**config.mk**
```make
export PLATFORM = ihp-sg13g2
export DESIGN_NAME = rca_result_collector
export DESIGN_NICKNAME = d
export VERILOG_FILES = /design/src/rtl/rca_pkg.sv /design/src/rtl/rca_phase_timer.sv /design/src/rtl/rca_result_collector.sv
export SDC_FILE = /design/constraint.sdc
export NUM_CORES = 1
export LEC_CHECK = 0
export CORE_MARGIN = 20
export CORE_UTILIZATION = 35
export DETAILED_ROUTE_END_ITERATION = 7
export DONT_BUFFER_PORTS = 1
export PLACE_DENSITY = 0.53
export SETUP_SLACK_MARGIN = 0.3
export SKIP_LAST_GASP = 1
export SLEW_MARGIN = 5
export SYNTH_ARGS = -nofsm -noshare
export SYNTH_HDL_FRONTEND = slang
export SYNTH_SLANG_ARGS = --single-unit
```
**constraint.sdc**
```tcl
create_clock -name CLK -period 2.15 [get_ports CLK]
set_input_delay 0.1075 -clock CLK [delete_from_list [all_inputs] [get_ports CLK]]
set_output_delay 0.1075 -clock CLK [all_outputs]
set_load 0.005 [all_outputs]
```
**src/rtl/rca_pkg.sv**
```systemverilog
// ----------------------------------------------------------------------------
// rca_pkg
// Shared types and constants for the ripple-carry adder result collector.
//   rca_state_t           : collector FSM states
//   RCA_W / RCA_HALF_W    : full operand width and width of one result half
//   RCA_FLAG_LSB/MSB      : encoding of the adder half-select flag
// ----------------------------------------------------------------------------
package rca_pkg;

    localparam int RCA_W      = 32;
    localparam int RCA_HALF_W = 16;

    localparam logic RCA_FLAG_LSB = 1'b0;
    localparam logic RCA_FLAG_MSB = 1'b1;

    typedef enum logic [1:0] {
        RCA_IDLE,
        RCA_LSB,
        RCA_MSB,
        RCA_DONE
    } rca_state_t;

endpackage

```
**src/rtl/rca_phase_timer.sv**
```systemverilog
// ----------------------------------------------------------------------------
// rca_phase_timer
// Settle-time counter shared by the LSB and MSB read phases of the collector.
// Counts up from zero every cycle while clear is low; done is asserted while
// the count equals WAIT_CYC (the count holds there until cleared).
//   clk   in  clock, rising edge
//   rst   in  asynchronous active-high reset
//   clear in  synchronous clear of the count
//   done  out count has reached WAIT_CYC
// ----------------------------------------------------------------------------
module rca_phase_timer
    import rca_pkg::*;
#(
    parameter int unsigned WAIT_CYC = 2
) (
    input  logic clk,
    input  logic rst,
    input  logic clear,
    output logic done
);

    logic [3:0] count;

    assign done = (count == 4'(WAIT_CYC));

    always_ff @(posedge clk or posedge rst) begin
        if (rst) begin
            count <= 4'd0;
        end else if (clear) begin
            count <= 4'd0;
        end else if (!done) begin
            count <= count + 4'd1;
        end
    end

endmodule

```
**src/rtl/rca_result_collector.sv**
```systemverilog
// ----------------------------------------------------------------------------
// rca_result_collector
// Transaction front-end for the power-gated 32-bit ripple-carry adder with a
// 16-bit time-multiplexed result port. Takes one add request, drives the
// adder operands, reads the LSB half then the MSB half (each after the
// WAIT_CYC settle time) and returns the reassembled sum and final carry.
//
// Parameter WAIT_CYC (1..15): cycles the adder needs after a flag change.
//
// Ports:
//   CLK, RST                   clock / asynchronous active-high reset
//   req_valid/req_ready        request handshake
//   req_a, req_b, req_cin      request operands
//   add_a, add_b, add_cin      operands driven to the adder
//   add_flag                   adder half select (0 = LSB, 1 = MSB)
//   add_s, add_cout            adder S_out / C_out
//   rsp_valid/rsp_ready        response handshake
//   rsp_sum, rsp_cout          assembled 32-bit sum and carry-out of bit 31
//   rsp_ovf                    signed overflow (only with RCA_OVF_DETECT_EN)
//   busy                       transaction in flight
//
// Build option: define RCA_OVF_DETECT_EN to add the rsp_ovf output.
// ----------------------------------------------------------------------------
module rca_result_collector
    import rca_pkg::*;
#(
    parameter int unsigned WAIT_CYC = 2
) (
    input  logic                  CLK,
    input  logic                  RST,
    input  logic                  req_valid,
    output logic                  req_ready,
    input  logic [RCA_W-1:0]      req_a,
    input  logic [RCA_W-1:0]      req_b,
    input  logic                  req_cin,
    output logic [RCA_W-1:0]      add_a,
    output logic [RCA_W-1:0]      add_b,
    output logic                  add_cin,
    output logic                  add_flag,
    input  logic [RCA_HALF_W-1:0] add_s,
    input  logic                  add_cout,
    output logic                  rsp_valid,
    input  logic                  rsp_ready,
    output logic [RCA_W-1:0]      rsp_sum,
    output logic                  rsp_cout,
`ifdef RCA_OVF_DETECT_EN
    output logic                  rsp_ovf,
`endif
    output logic                  busy
);

    rca_state_t state, next_state;

    logic accept;
    logic capture_lsb;
    logic capture_msb;
    logic release_rsp;
    logic timer_clear;
    logic phase_done;

    rca_phase_timer #(
        .WAIT_CYC (WAIT_CYC)
    ) u_phase_timer (
        .clk   (CLK),
        .rst   (RST),
        .clear (timer_clear),
        .done  (phase_done)
    );

    always_ff @(posedge CLK or posedge RST) begin
        if (RST) begin
            state <= RCA_IDLE;
        end else begin
            state <= next_state;
        end
    end

    // The timer is held cleared outside the two read phases, so each phase
    // starts counting from zero on the edge that enters it.
    always_comb begin
        next_state  = state;
        accept      = 1'b0;
        capture_lsb = 1'b0;
        capture_msb = 1'b0;
        release_rsp = 1'b0;
        timer_clear = 1'b1;
        case (state)
            RCA_IDLE: begin
                if (req_valid && req_ready) begin
                    accept     = 1'b1;
                    next_state = RCA_LSB;
                end
            end
            RCA_LSB: begin
                timer_clear = phase_done;
                if (phase_done) begin
                    capture_lsb = 1'b1;
                    next_state  = RCA_MSB;
                end
            end
            RCA_MSB: begin
                timer_clear = phase_done;
                if (phase_done) begin
                    capture_msb = 1'b1;
                    next_state  = RCA_DONE;
                end
            end
            RCA_DONE: begin
                if (rsp_valid && rsp_ready) begin
                    release_rsp = 1'b1;
                    next_state  = RCA_IDLE;
                end
            end
            default: next_state = RCA_IDLE;
        endcase
    end

    // Status outputs are registered copies of the next state, so they line up
    // with the state register and req_ready stays low during reset.
    always_ff @(posedge CLK or posedge RST) begin
        if (RST) begin
            req_ready <= 1'b0;
            rsp_valid <= 1'b0;
            busy      <= 1'b0;
            add_a     <= '0;
            add_b     <= '0;
            add_cin   <= 1'b0;
            add_flag  <= RCA_FLAG_LSB;
            rsp_sum   <= '0;
            rsp_cout  <= 1'b0;
`ifdef RCA_OVF_DETECT_EN
            rsp_ovf   <= 1'b0;
`endif
        end else begin
            req_ready <= (next_state == RCA_IDLE);
            rsp_valid <= (next_state == RCA_DONE);
            busy      <= (next_state != RCA_IDLE);
            if (accept) begin
                add_a    <= req_a;
                add_b    <= req_b;
                add_cin  <= req_cin;
                add_flag <= RCA_FLAG_LSB;
            end
            // Flag flips on the LSB capture edge so the MSB half gets a full
            // settle window before its own capture.
            if (capture_lsb) begin
                rsp_sum[RCA_HALF_W-1:0] <= add_s;
                add_flag                <= RCA_FLAG_MSB;
            end
            if (capture_msb) begin
                rsp_sum[RCA_W-1:RCA_HALF_W] <= add_s;
                rsp_cout                    <= add_cout;
`ifdef RCA_OVF_DETECT_EN
                rsp_ovf <= (add_a[RCA_W-1] == add_b[RCA_W-1]) &&
                           (add_s[RCA_HALF_W-1] != add_a[RCA_W-1]);
`endif
            end
            if (release_rsp) begin
                add_flag <= RCA_FLAG_LSB;
            end
        end
    end

endmodule

```
Word-level counts from Yosys, hierarchy flattened:

Index checks and enable logic that the tools add are counted.

* register bits after elaboration: 108
* input bits: 86
* output and inout bits: 102

* add/subtract/negate cells: 1
* mux-type cells: 18
* equal/unequal tests: 6
* reductions and logical operators: 7

Operator list (number)
* two-way mux 1 bit: 11
* two-way mux 2 bit: 4
* two-way mux 4 bit: 2
* one-hot mux 2 bit (4 select lines): 1
* equality test 2 bit, second input constant: 3
* adder 4 x 1 -> 4 bit, second input constant: 1
* equality test 4 x 2 -> 1 bit, second input constant: 1
* logical NOT 2 bit: 2
* nonzero test 3 bit: 1
* equality test 2 x 1 -> 1 bit, second input constant: 1
* logical AND 1 bit: 2
* inequality test 2 bit, second input constant: 1
* nonzero test 2 bit: 1
* OR reduction 2 bit: 1

Longest topological paths before layout:

Gate-level depths: netlist of run 1.

* word-level depth: 6
* mapped depth: 6
* mapped depth without buffers: 3

Hierarchy:

Synthesis of run 1 repeated with hierarchy kept, for this count alone.

* cells, all modules: 253
* area, all modules: 7571.5 µm²

By module, submodules not included
* rca_result_collector: times used 1, seq. area each 5094.8 µm², area an instance 7248.5 µm², cells an instance 236
* rca_phase_timer: times used 1, seq. area each 196.0 µm², area an instance 323.0 µm², cells an instance 17

Least setup slack after synthesis of run 1:

Ideal clock, no wire load.

* path kind: register to register
* start: register state[1]
* end: register add_b[10]
* data arrival time: 839 ps
* slack: 1190 ps
* clock period less this slack: 960 ps
* stages on the path, launching flop included: 7
* path buffers: 3
* required time: 2028 ps
* library setup time: 122 ps
* path through: dfrbpq_1 -> or2_1 -> or2_1 -> buf_4 -> buf_16 -> buf_8 -> mux2_1

* cells in the longest elaborated chain, start to end: 2

Ends and longest elaborated chain
* start: declaration: line rca_result_collector.sv:52 `rca_state_t state, next_state;`
* start signal: assignment: line rca_result_collector.sv:74 `state <= next_state;`
* logical NOT 2 bit: line rca_result_collector.sv:87 `case (state)`
* two-way mux 1 bit: line rca_result_collector.sv:87
* end signal: assignment: line rca_result_collector.sv:140 `add_b <= req_b;`
* end: declaration: line rca_result_collector.sv:37 `output logic [RCA_W-1:0] add_b,`

Every way passes these cells.
A chain may end at the register's enable or synchronous reset.

Worst setup path in the final report of run 1:

* start: register state[1]
* end: register add_b[19]

Same word-level chain as after synthesis.

==> results of run 1 <==
-- final cells by class --
type,instances,area (um2)
sequential,108,5290
clock buffer,17,749
multi-input combinational,136,2140
timing repair buffer,112,1560
inverter,3,18.1
clock inverter,4,21.8
fill,1117,11500
-- power groups by stage --
stage / logic [uW] / clock network [uW] / registers [uW]
after global routing: 1030 / 1780 / 4720
final: 929 / 1680 / 4600
after global placement: 815 / 0 / 4680
after floorplan: 775 / 0 / 4380
after CTS: 933 / 1710 / 4650
after detailed placement: 835 / 0 / 4670
-- worst paths after layout --
| check | from | end | slack (ns) | cells after the start |
|---|---|---|---|---|
| hold / removal | RST | add_a[25] | 0.02 | 1 |
| setup / recovery | state[1] | add_b[19] | 0.76 | 5 |
| hold reg to reg | add_b[1] | add_b[1] | 0.33 | 1 |
| setup reg to reg | state[1] | add_b[19] | 0.76 | 5 |
| max in group asynchronous | RST | rsp_sum[21] | 1.46 | 4 |
| min in group CLK | req_valid | req_ready | 0.02 | 2 |
-- logic make-up (layout without fill, tap and decap cells) --
group | Yosys count | count (layout)
buffers and inverters | 15 | 136
muxes | 99 | 99
xor gates and xnor gates | 3 | 3
AOI/OAI and AO/OA | 8 | 8
and+or+nand+nor | 26 | 26
DFF | 108 | 108
-- routing by layer --
layer | up-vias | track usage | wire (um)
Metal1 | 1241 | - | -
Metal2 | 1097 | 0.154 | 8800
Metal3 | 12 | 0.0929 | 6860
Metal4 | 0 | 0 | 74
Metal5 | - | 0 | 0
-- cell usage after synthesis, drive strengths merged --
master	number
dfrbpq	108
inv	3
nor2b	3
nand3	5
xor2	2
xnor2	1
nand4	2
nor3	1
nand2	3
or2	3
a21oi	2
and3	1
nor2	6
buf	12
mux2	99
o21ai	6
nand2b	2
-- repair_timing --
action | in CTS | in global routing
hold buffers | 82 | 0
hold endpoints to repair | 98 | 0
endpoints found under the setup margin | 0 | 0
-- metrics by stage --
stage | std cells | utilization
after floorplan | 259 | -
final | 380 | 0.461
after global routing | 380 | 0.461
after detailed placement | 277 | 0.361
after CTS | 380 | 0.461
after global placement | 277 | 0.361
-- registers in the layout (all words and copies together) (netlist names) --
register             cells
add_a                   32
add_b                   32
rsp_sum                 32
u_phase_timer.count      4
state                    2
add_cin                  1
add_flag                 1
busy                     1
req_ready                1
rsp_cout                 1
rsp_valid                1
==> metrics, run 1 <==
P_sw=1370 uW; max-fanout violation count=1; CP Class=flop to flop; Buf/Inv on CP=2; commonest cells after routing, fill and taps aside=108 x dfrbpq_1, 99 x mux2_1, 82 x dlygate4sd3_1, 27 x buf_1, 16 x buf_16; internal power=5840 uW; final hold violation count=0; main combinational cell family by area after synthesis=multiplexers; initial drt markers=78; crit-path cells=or2_1 > or2_1 > buf_1 > buf_1 > mux2_1; setup TNS=0 ns; simple-gate share of the synthesized area=0.0300; worst hold slack=0.0200 ns; CTS resizes=0; Switching Share=0.190; Post-Synthesis Cells=259; Post-Synthesis Cell Area=7680 um2; Max stage delay on crit path=0.26 ns; initial antenna violation count=0; startpoint types=flop; Finished Cell Area=9790 um2; Max VDD drop=3.93 mV; vias per std cell=6.18; share of cells above drive strength 1=0.0579; area leader, netlist=dfrbpq_1; routed vias=2350; Synth top area share=0.689; power per cell area=737 nW/um2; Worst path slowest cell=dfrbpq_1; DIE AREA=35400 um2; Fmax=0.720 GHz; Clock transition at path regs=0.03 ns; synth warn=1; FP Rows=38; Clk Latency, worst-skew pair=0.30 ns; Synth Register Bits=108; largest net degree at the start of global routing=17; dpl hpwl=12.1 mm; Die H=188 um; Num CTS Buffers=17; ANT cells=0; total track usage=0.0600; CTS tree=built; xor/xnor cell area share of the yosys netlist=0.00567; count of cell types in the netlist=20; Logic pwr share=0.129; postcts setup bufs=0; MaxCap Viol Count=0; Final Power=7210 uW; H-tree depth=4; Syn-to-layout area delta=27.4%; failing checks=fanout limit; most common cell after layout, fill and taps aside=dfrbpq_1; Die Wd=188 um; vias in the first global route=2669; sequential area share after synthesis=0.689; share of total power in the clock network=0.233; clock sink count=108; Compound-Gate Fraction of Synth Area=0.00945; Critical Path End Type=flop; IO Pins=188; syn avg cell area=29.7 um2; RD Place Congestion=0.587; wire per inst=41.4 um; input/output buffers=0; Initial Utilization=0.362; CTS root buf=buf_8; synth top area cells=dfrbpq_1 69%, mux2_1 23%, buf_4 1.5%; syn nets=345; Worst Skew=0.00602 ns; RSZ-0062 raised after global routing=no; pre-CTS setup slack=0.737 ns; Initial DRT Pass Iterations=4; worst slew pin tran=0.385 ns; data arrival time of the critical path=1.56 ns; first-pass GRT wire length=22.9 mm; Area after DPL=7670 um2; WP data required=2.32 ns; DRT antenna net count=0; max_slew headroom=0.846; status=complete, but fails checks; minimum clock period=1.39 ns; grt ovf=0; Worst Hold Class=primary input to async pin; core area=21200 um2; Routed WL=15.7 mm; TAP cells=0; leakage=0.816 uW; final max-slew violation count=0; CP Max Fanout=8; Final #Nets=464; DRC=0; CTS max path bufs=2; register share of total power=0.638; multiplexer area fraction after synthesis=0.234; period utilization=0.646; CP top delay family=buffers and inverters; final worst slack=0.760 ns; Final Setup Violations=0
(Power assumes the default switching activity.)
==> run 2: changes to the inputs <==
==> constraint.sdc (replaced) <==
create_clock -name CLK -period 1.2 [get_ports CLK]
set_input_delay 0.06 -clock CLK [delete_from_list [all_inputs] [get_ports CLK]]
set_output_delay 0.06 -clock CLK [all_outputs]
set_load 0.005 [all_outputs]
==> run 2 against run 1 <==
  * The run still ends with fanout limit unresolved
  * Maximum frequency up 37%
  * Register-to-register slack worse by 0.58 ns
  * Critical path depth unchanged
  * Clock skew up 0.0071 ns
  * Design area up 9.6%
  * Non-clock buffer count up 40
  * Worst setup slack worse by 0.58 ns
  * Critical endpoint is now rsp_sum[23]
  * Largest power group unchanged
==> metrics, run 2 (synthesis results as in run 1) <==
routed vias=2607; Initial Utilization=0.362; Worst Skew=0.0131 ns; top flop regs=add_a: 32 flops, add_b: 32 flops, rsp_sum: 32 flops; share of cells above drive strength 1=0.142; grt ovf=0; startpoint types=flop; P_sw=2690 uW; first-pass GRT wire length=24.7 mm; minimum clock period=1.02 ns; CTS tree=built; internal power=10900 uW; vias in the first global route=2763; crit-path cells=nor2b_2 > nand4_1 > buf_2 > buf_8 > mux2_1; RD Place Congestion=0.612; setup TNS=0 ns; H-tree depth=4; max-fanout violation count=1; TAP cells=0; Final #Nets=504; max_slew headroom=0.901; power per cell area=1270 nW/um2; Syn-to-layout area delta=39.6%; CP Class=flop to flop; Num CTS Buffers=17; WP data required=1.38 ns; data arrival time of the critical path=1.20 ns; clock sink count=108; worst slew pin tran=0.248 ns; Max stage delay on crit path=0.22 ns; RSZ-0062 raised after global routing=yes; CP Max Fanout=8; Clk Latency, worst-skew pair=0.30 ns; MaxCap Viol Count=0; Metal3 wire length=7.83 mm; Critical Path End Type=flop; DRC=0; DIE AREA=35400 um2; Final Setup Violations=0; failing checks=fanout limit; Final Power=13600 uW; most common cell after layout, fill and taps aside=dfrbpq_1; FP Rows=38; core area=21200 um2; DRT antenna net count=0; Metal4 Wirelength=136 um; initial drt markers=156; Worst Hold Class=primary input to flop; Clock transition at path regs=0.03 ns; vias per std cell=6.05; period utilization=0.848; dpl hpwl=12.3 mm; CP top delay family=simple AND/OR/NAND/NOR gates; ANT cells=0; Logic pwr share=0.159; initial antenna violation count=0; largest net degree at the start of global routing=17; Initial DRT Pass Iterations=4; Routed WL=17.9 mm; total track usage=0.0663; pre-CTS setup slack=0.0275 ns; Worst path slowest cell=nand4_1; final worst slack=0.182 ns; leakage=0.776 uW; Fmax=0.982 GHz; Max VDD drop=12.5 mV; worst hold slack=0.248 ns; input/output buffers=0; Buf/Inv on CP=2; CTS root buf=buf_8; Switching Share=0.198; CTS max path bufs=2; IO Pins=188; commonest cells after routing, fill and taps aside=101 x dfrbpq_1, 99 x mux2_1, 85 x dlygate4sd3_1, 48 x buf_1, 25 x buf_16; share of total power in the clock network=0.232; final max-slew violation count=0; Die Wd=188 um; Die H=188 um; status=complete, but fails checks; final hold violation count=0; wire per inst=41.5 um; register share of total power=0.609; flop2flop setup slack=0.18 ns; Routed Metal2 length=9.93 mm
-- run 2: cell types whose count changed in the layout (fill, tap and decap cells not counted), sizes merged --
cell / previous run / this run
buf: 47 / 95
dlygate4sd3: 82 / 85
-- run 2: repair_timing --
action	in CTS	in global routing
setup endpoints to repair	98	102
pin swaps	3	4
resized for setup	37	25
hold buffers	83	2
setup buffers	13	11
hold endpoints to repair	103	6
-- run 2: area by class of cell --
type                       count  area, um2
sequential                   108       5300
clock buffer                  28        829
inverter                       3       23.6
timing repair buffer         152       2390
multi-input combinational    136       2160
fill                        1053      10500
clock inverter                 4       21.8
-- run 2: per-layer routing --
metal / vias up / global-route usage / share of wire
Metal1: 1337 / - / -
Metal2: 1241 / 0.169 / 0.55
Metal5: - / 0 / 0
Metal3: 29 / 0.103 / 0.44
Metal4: 0 / 0 / 0.0076
-- run 2: path summary, 6_finish.rpt --
kind | from | endpoint | cells after the start
setup reg to reg | u_phase_timer.count[1] | rsp_sum[23] | 5
hold / removal | req_a[27] | add_a[27] | 2
max in group asynchronous | RST | u_phase_timer.count[2] | 4
min in group asynchronous | RST | add_b[20] | 3
hold reg to reg | state[0] | state[1] | 2
setup / recovery | u_phase_timer.count[1] | rsp_sum[23] | 5
-- run 2: stage by stage --
step                area [um2]  utilization  std cells
global placement          7820        0.368        290
CTS                      10300        0.485        418
finish                   10700        0.505        431
detailed placement        7820        0.368        290
floorplan                 7700            -        259
global route             10700        0.505        431
-- run 2: power by group through the flow --
stage	Combinational (uW)	Clock (uW)	Sequential (uW)
2_1_floorplan	1390	0	7840
3_3_place_gp	1520	0	8400
3_5_place_dp	1540	0	8370
4_1_cts	1890	3220	8330
5_1_grt	2330	3340	8460
6_report	2170	3150	8270
-- run 2: worst reg2reg max path: cells and delay by family, from the launching register on --
kind,cells,stage delay [ns]
buf+inv,2,0.24
flops,1,0.19
mux,1,0.13
simple gates,2,0.34
==> run 3: changes to the inputs <==
--- a/config.mk
+++ b/config.mk
@@ -9,7 +9,7 @@
 export CORE_UTILIZATION = 35
 export DETAILED_ROUTE_END_ITERATION = 7
 export DONT_BUFFER_PORTS = 1
-export PLACE_DENSITY = 0.53
+export PLACE_DENSITY = 0.51
 export SETUP_SLACK_MARGIN = 0.3
 export SKIP_LAST_GASP = 1
 export SLEW_MARGIN = 5
==> constraint.sdc (replaced) <==
create_clock -name CLK -period 1.05 [get_ports CLK]
set_input_delay 0.0525 -clock CLK [delete_from_list [all_inputs] [get_ports CLK]]
set_output_delay 0.0525 -clock CLK [all_outputs]
set_load 0.005 [all_outputs]
==> run 3 against run 2 <==
  * The run ends with hold timing, fanout limit unresolved
  * Power grew 14%
  * Hold slack lost 0.32 ns
  * Utilization shrank 0.068 points
  * First-iteration DRC count shrank 53%
  * Via count shrank 3.6%
  * Die area is the same
  * Critical path depth grew 2
  * Critical endpoint is now rsp_sum[5]
  * Largest power group unchanged
  * Highest routed layer unchanged
==> metrics, run 3 (synthesis results as in run 1) <==
Initial Utilization=0.362; final hold violation count=2; max-fanout violation count=1; DRC=0; grt ovf=0; CP top delay family=buffers and inverters; Routed WL=17.1 mm; initial drt markers=73; leakage=0.772 uW; max_slew headroom=0.916; Hold Buf Count CTS=83; RD Place Congestion=0.614; largest net degree at the start of global routing=17; total track usage=0.0641; final max-slew violation count=0; startpoint types=flop; IO Pins=188; CTS max path bufs=2; Worst path slowest cell=dfrbpq_2; routed vias=2512; top flop regs=add_a: 32 flops, add_b: 32 flops, rsp_sum: 32 flops; Final Setup Violations=0; data arrival time of the critical path=1.15 ns; setup TNS=0 ns; DRT antenna net count=0; H-tree depth=4; CP Class=flop to flop; FP Rows=38; Finished Cell Area=10700 um2; commonest cells after routing, fill and taps aside=102 x dfrbpq_1, 99 x mux2_1, 83 x dlygate4sd3_1, 37 x buf_1, 27 x buf_16; core area=21200 um2; Syn-to-layout area delta=39.4%; Clk Latency, worst-skew pair=0.30 ns; Buf/Inv on CP=4; TAP cells=0; input/output buffers=0; Num CTS Buffers=17; failing checks=hold timing, fanout limit; CP startpoint=state[0]; Max stage delay on crit path=0.19 ns; Worst Skew=0.0145 ns; period utilization=0.924; hold path start=req_valid; wire per inst=40.4 um; dpl hpwl=12.2 mm; Clock transition at path regs=0.03 ns; clock sink count=108; Critical Path End Type=flop; Area after DPL=7840 um2; vias in the first global route=2856; most common cell after layout, fill and taps aside=dfrbpq_1; initial antenna violation count=0; vias per std cell=5.94; Worst Hold Class=primary input to flop; WP data required=1.23 ns; first-pass GRT wire length=24.5 mm; minimum clock period=0.971 ns; RR Startpoint=state[0]; status=complete, but fails checks; pre-CTS setup slack=0.0190 ns; Final #Nets=496; Fill cells=1081; DIE AREA=35400 um2; Fmax=1.03 GHz; worst slew pin tran=0.211 ns; Die H=188 um; share of cells above drive strength 1=0.156; MaxCap Viol Count=0; CTS tree=built; Max VDD drop=13.3 mV; crit-path cells=buf_2 > nor2b_2 > nand3_1 > buf_2 > buf_1 > buf_1 > mux2_1; CP Max Fanout=3; Initial DRT Pass Iterations=4; power per cell area=1450 nW/um2; worst hold slack=-0.0695 ns; final worst slack=0.0794 ns; ANT cells=0; Die Wd=188 um; CTS root buf=buf_8; RSZ-0062 raised after global routing=yes
## run 3: cell types whose count changed in the layout (fill, tap and decap cells not counted), moves of 2 or more
cell and change:
dlygate4sd3_1 -2, buf_1 -11, buf_4 -2, buf_16 +2, buf_2 +6
## run 3: per-stage QoR
step,std cells,utilization,total power (uW)
after floorplan,259,-,10600
after global placement,287,0.369,11300
after detailed placement,287,0.369,11400
after CTS,415,0.488,15500
after global routing,423,0.504,16200
final,423,0.504,15500
## run 3: per-layer routing
layer,global-route usage,wire length [um]
Metal3,0.109,8070
Metal4,0.000126,41
Metal5,0,0
Metal2,0.152,8970
## run 3: final cells by class
cell class	instances	area, um2	area share
inverters	3	23.6	0.00220
repair buffers	144	2370	0.221
clock buffers	28	829	0.0774
flip-flops and latches	108	5300	0.495
clock inverters	4	21.8	0.00203
multi-input cells	136	2160	0.202
## run 3: where the power goes
group | internal, uW | switching [uW]
clock | 2410 | 1210
combinational | 1750 | 745
sequential | 8330 | 1060
## run 3: what timing repair did
item | in CTS | in global routing
pin swaps | 7 | 5
setup buffers | 13 | 8
endpoints found under the hold margin | 104 | 2
endpoints found under the setup margin | 103 | 104
resized for setup | 32 | 22
## run 3: path summary, 6_finish.rpt
check                              to  slack (ns)  depth (start not counted)
max                        rsp_sum[5]        0.08                          7
min                         req_ready       -0.07                          2
max reg2reg                rsp_sum[5]        0.08                          7
min reg2reg                 add_b[26]        0.33                          1
max in group asynchronous    add_a[9]        0.73                          3
min in group asynchronous   req_ready        0.04                          2
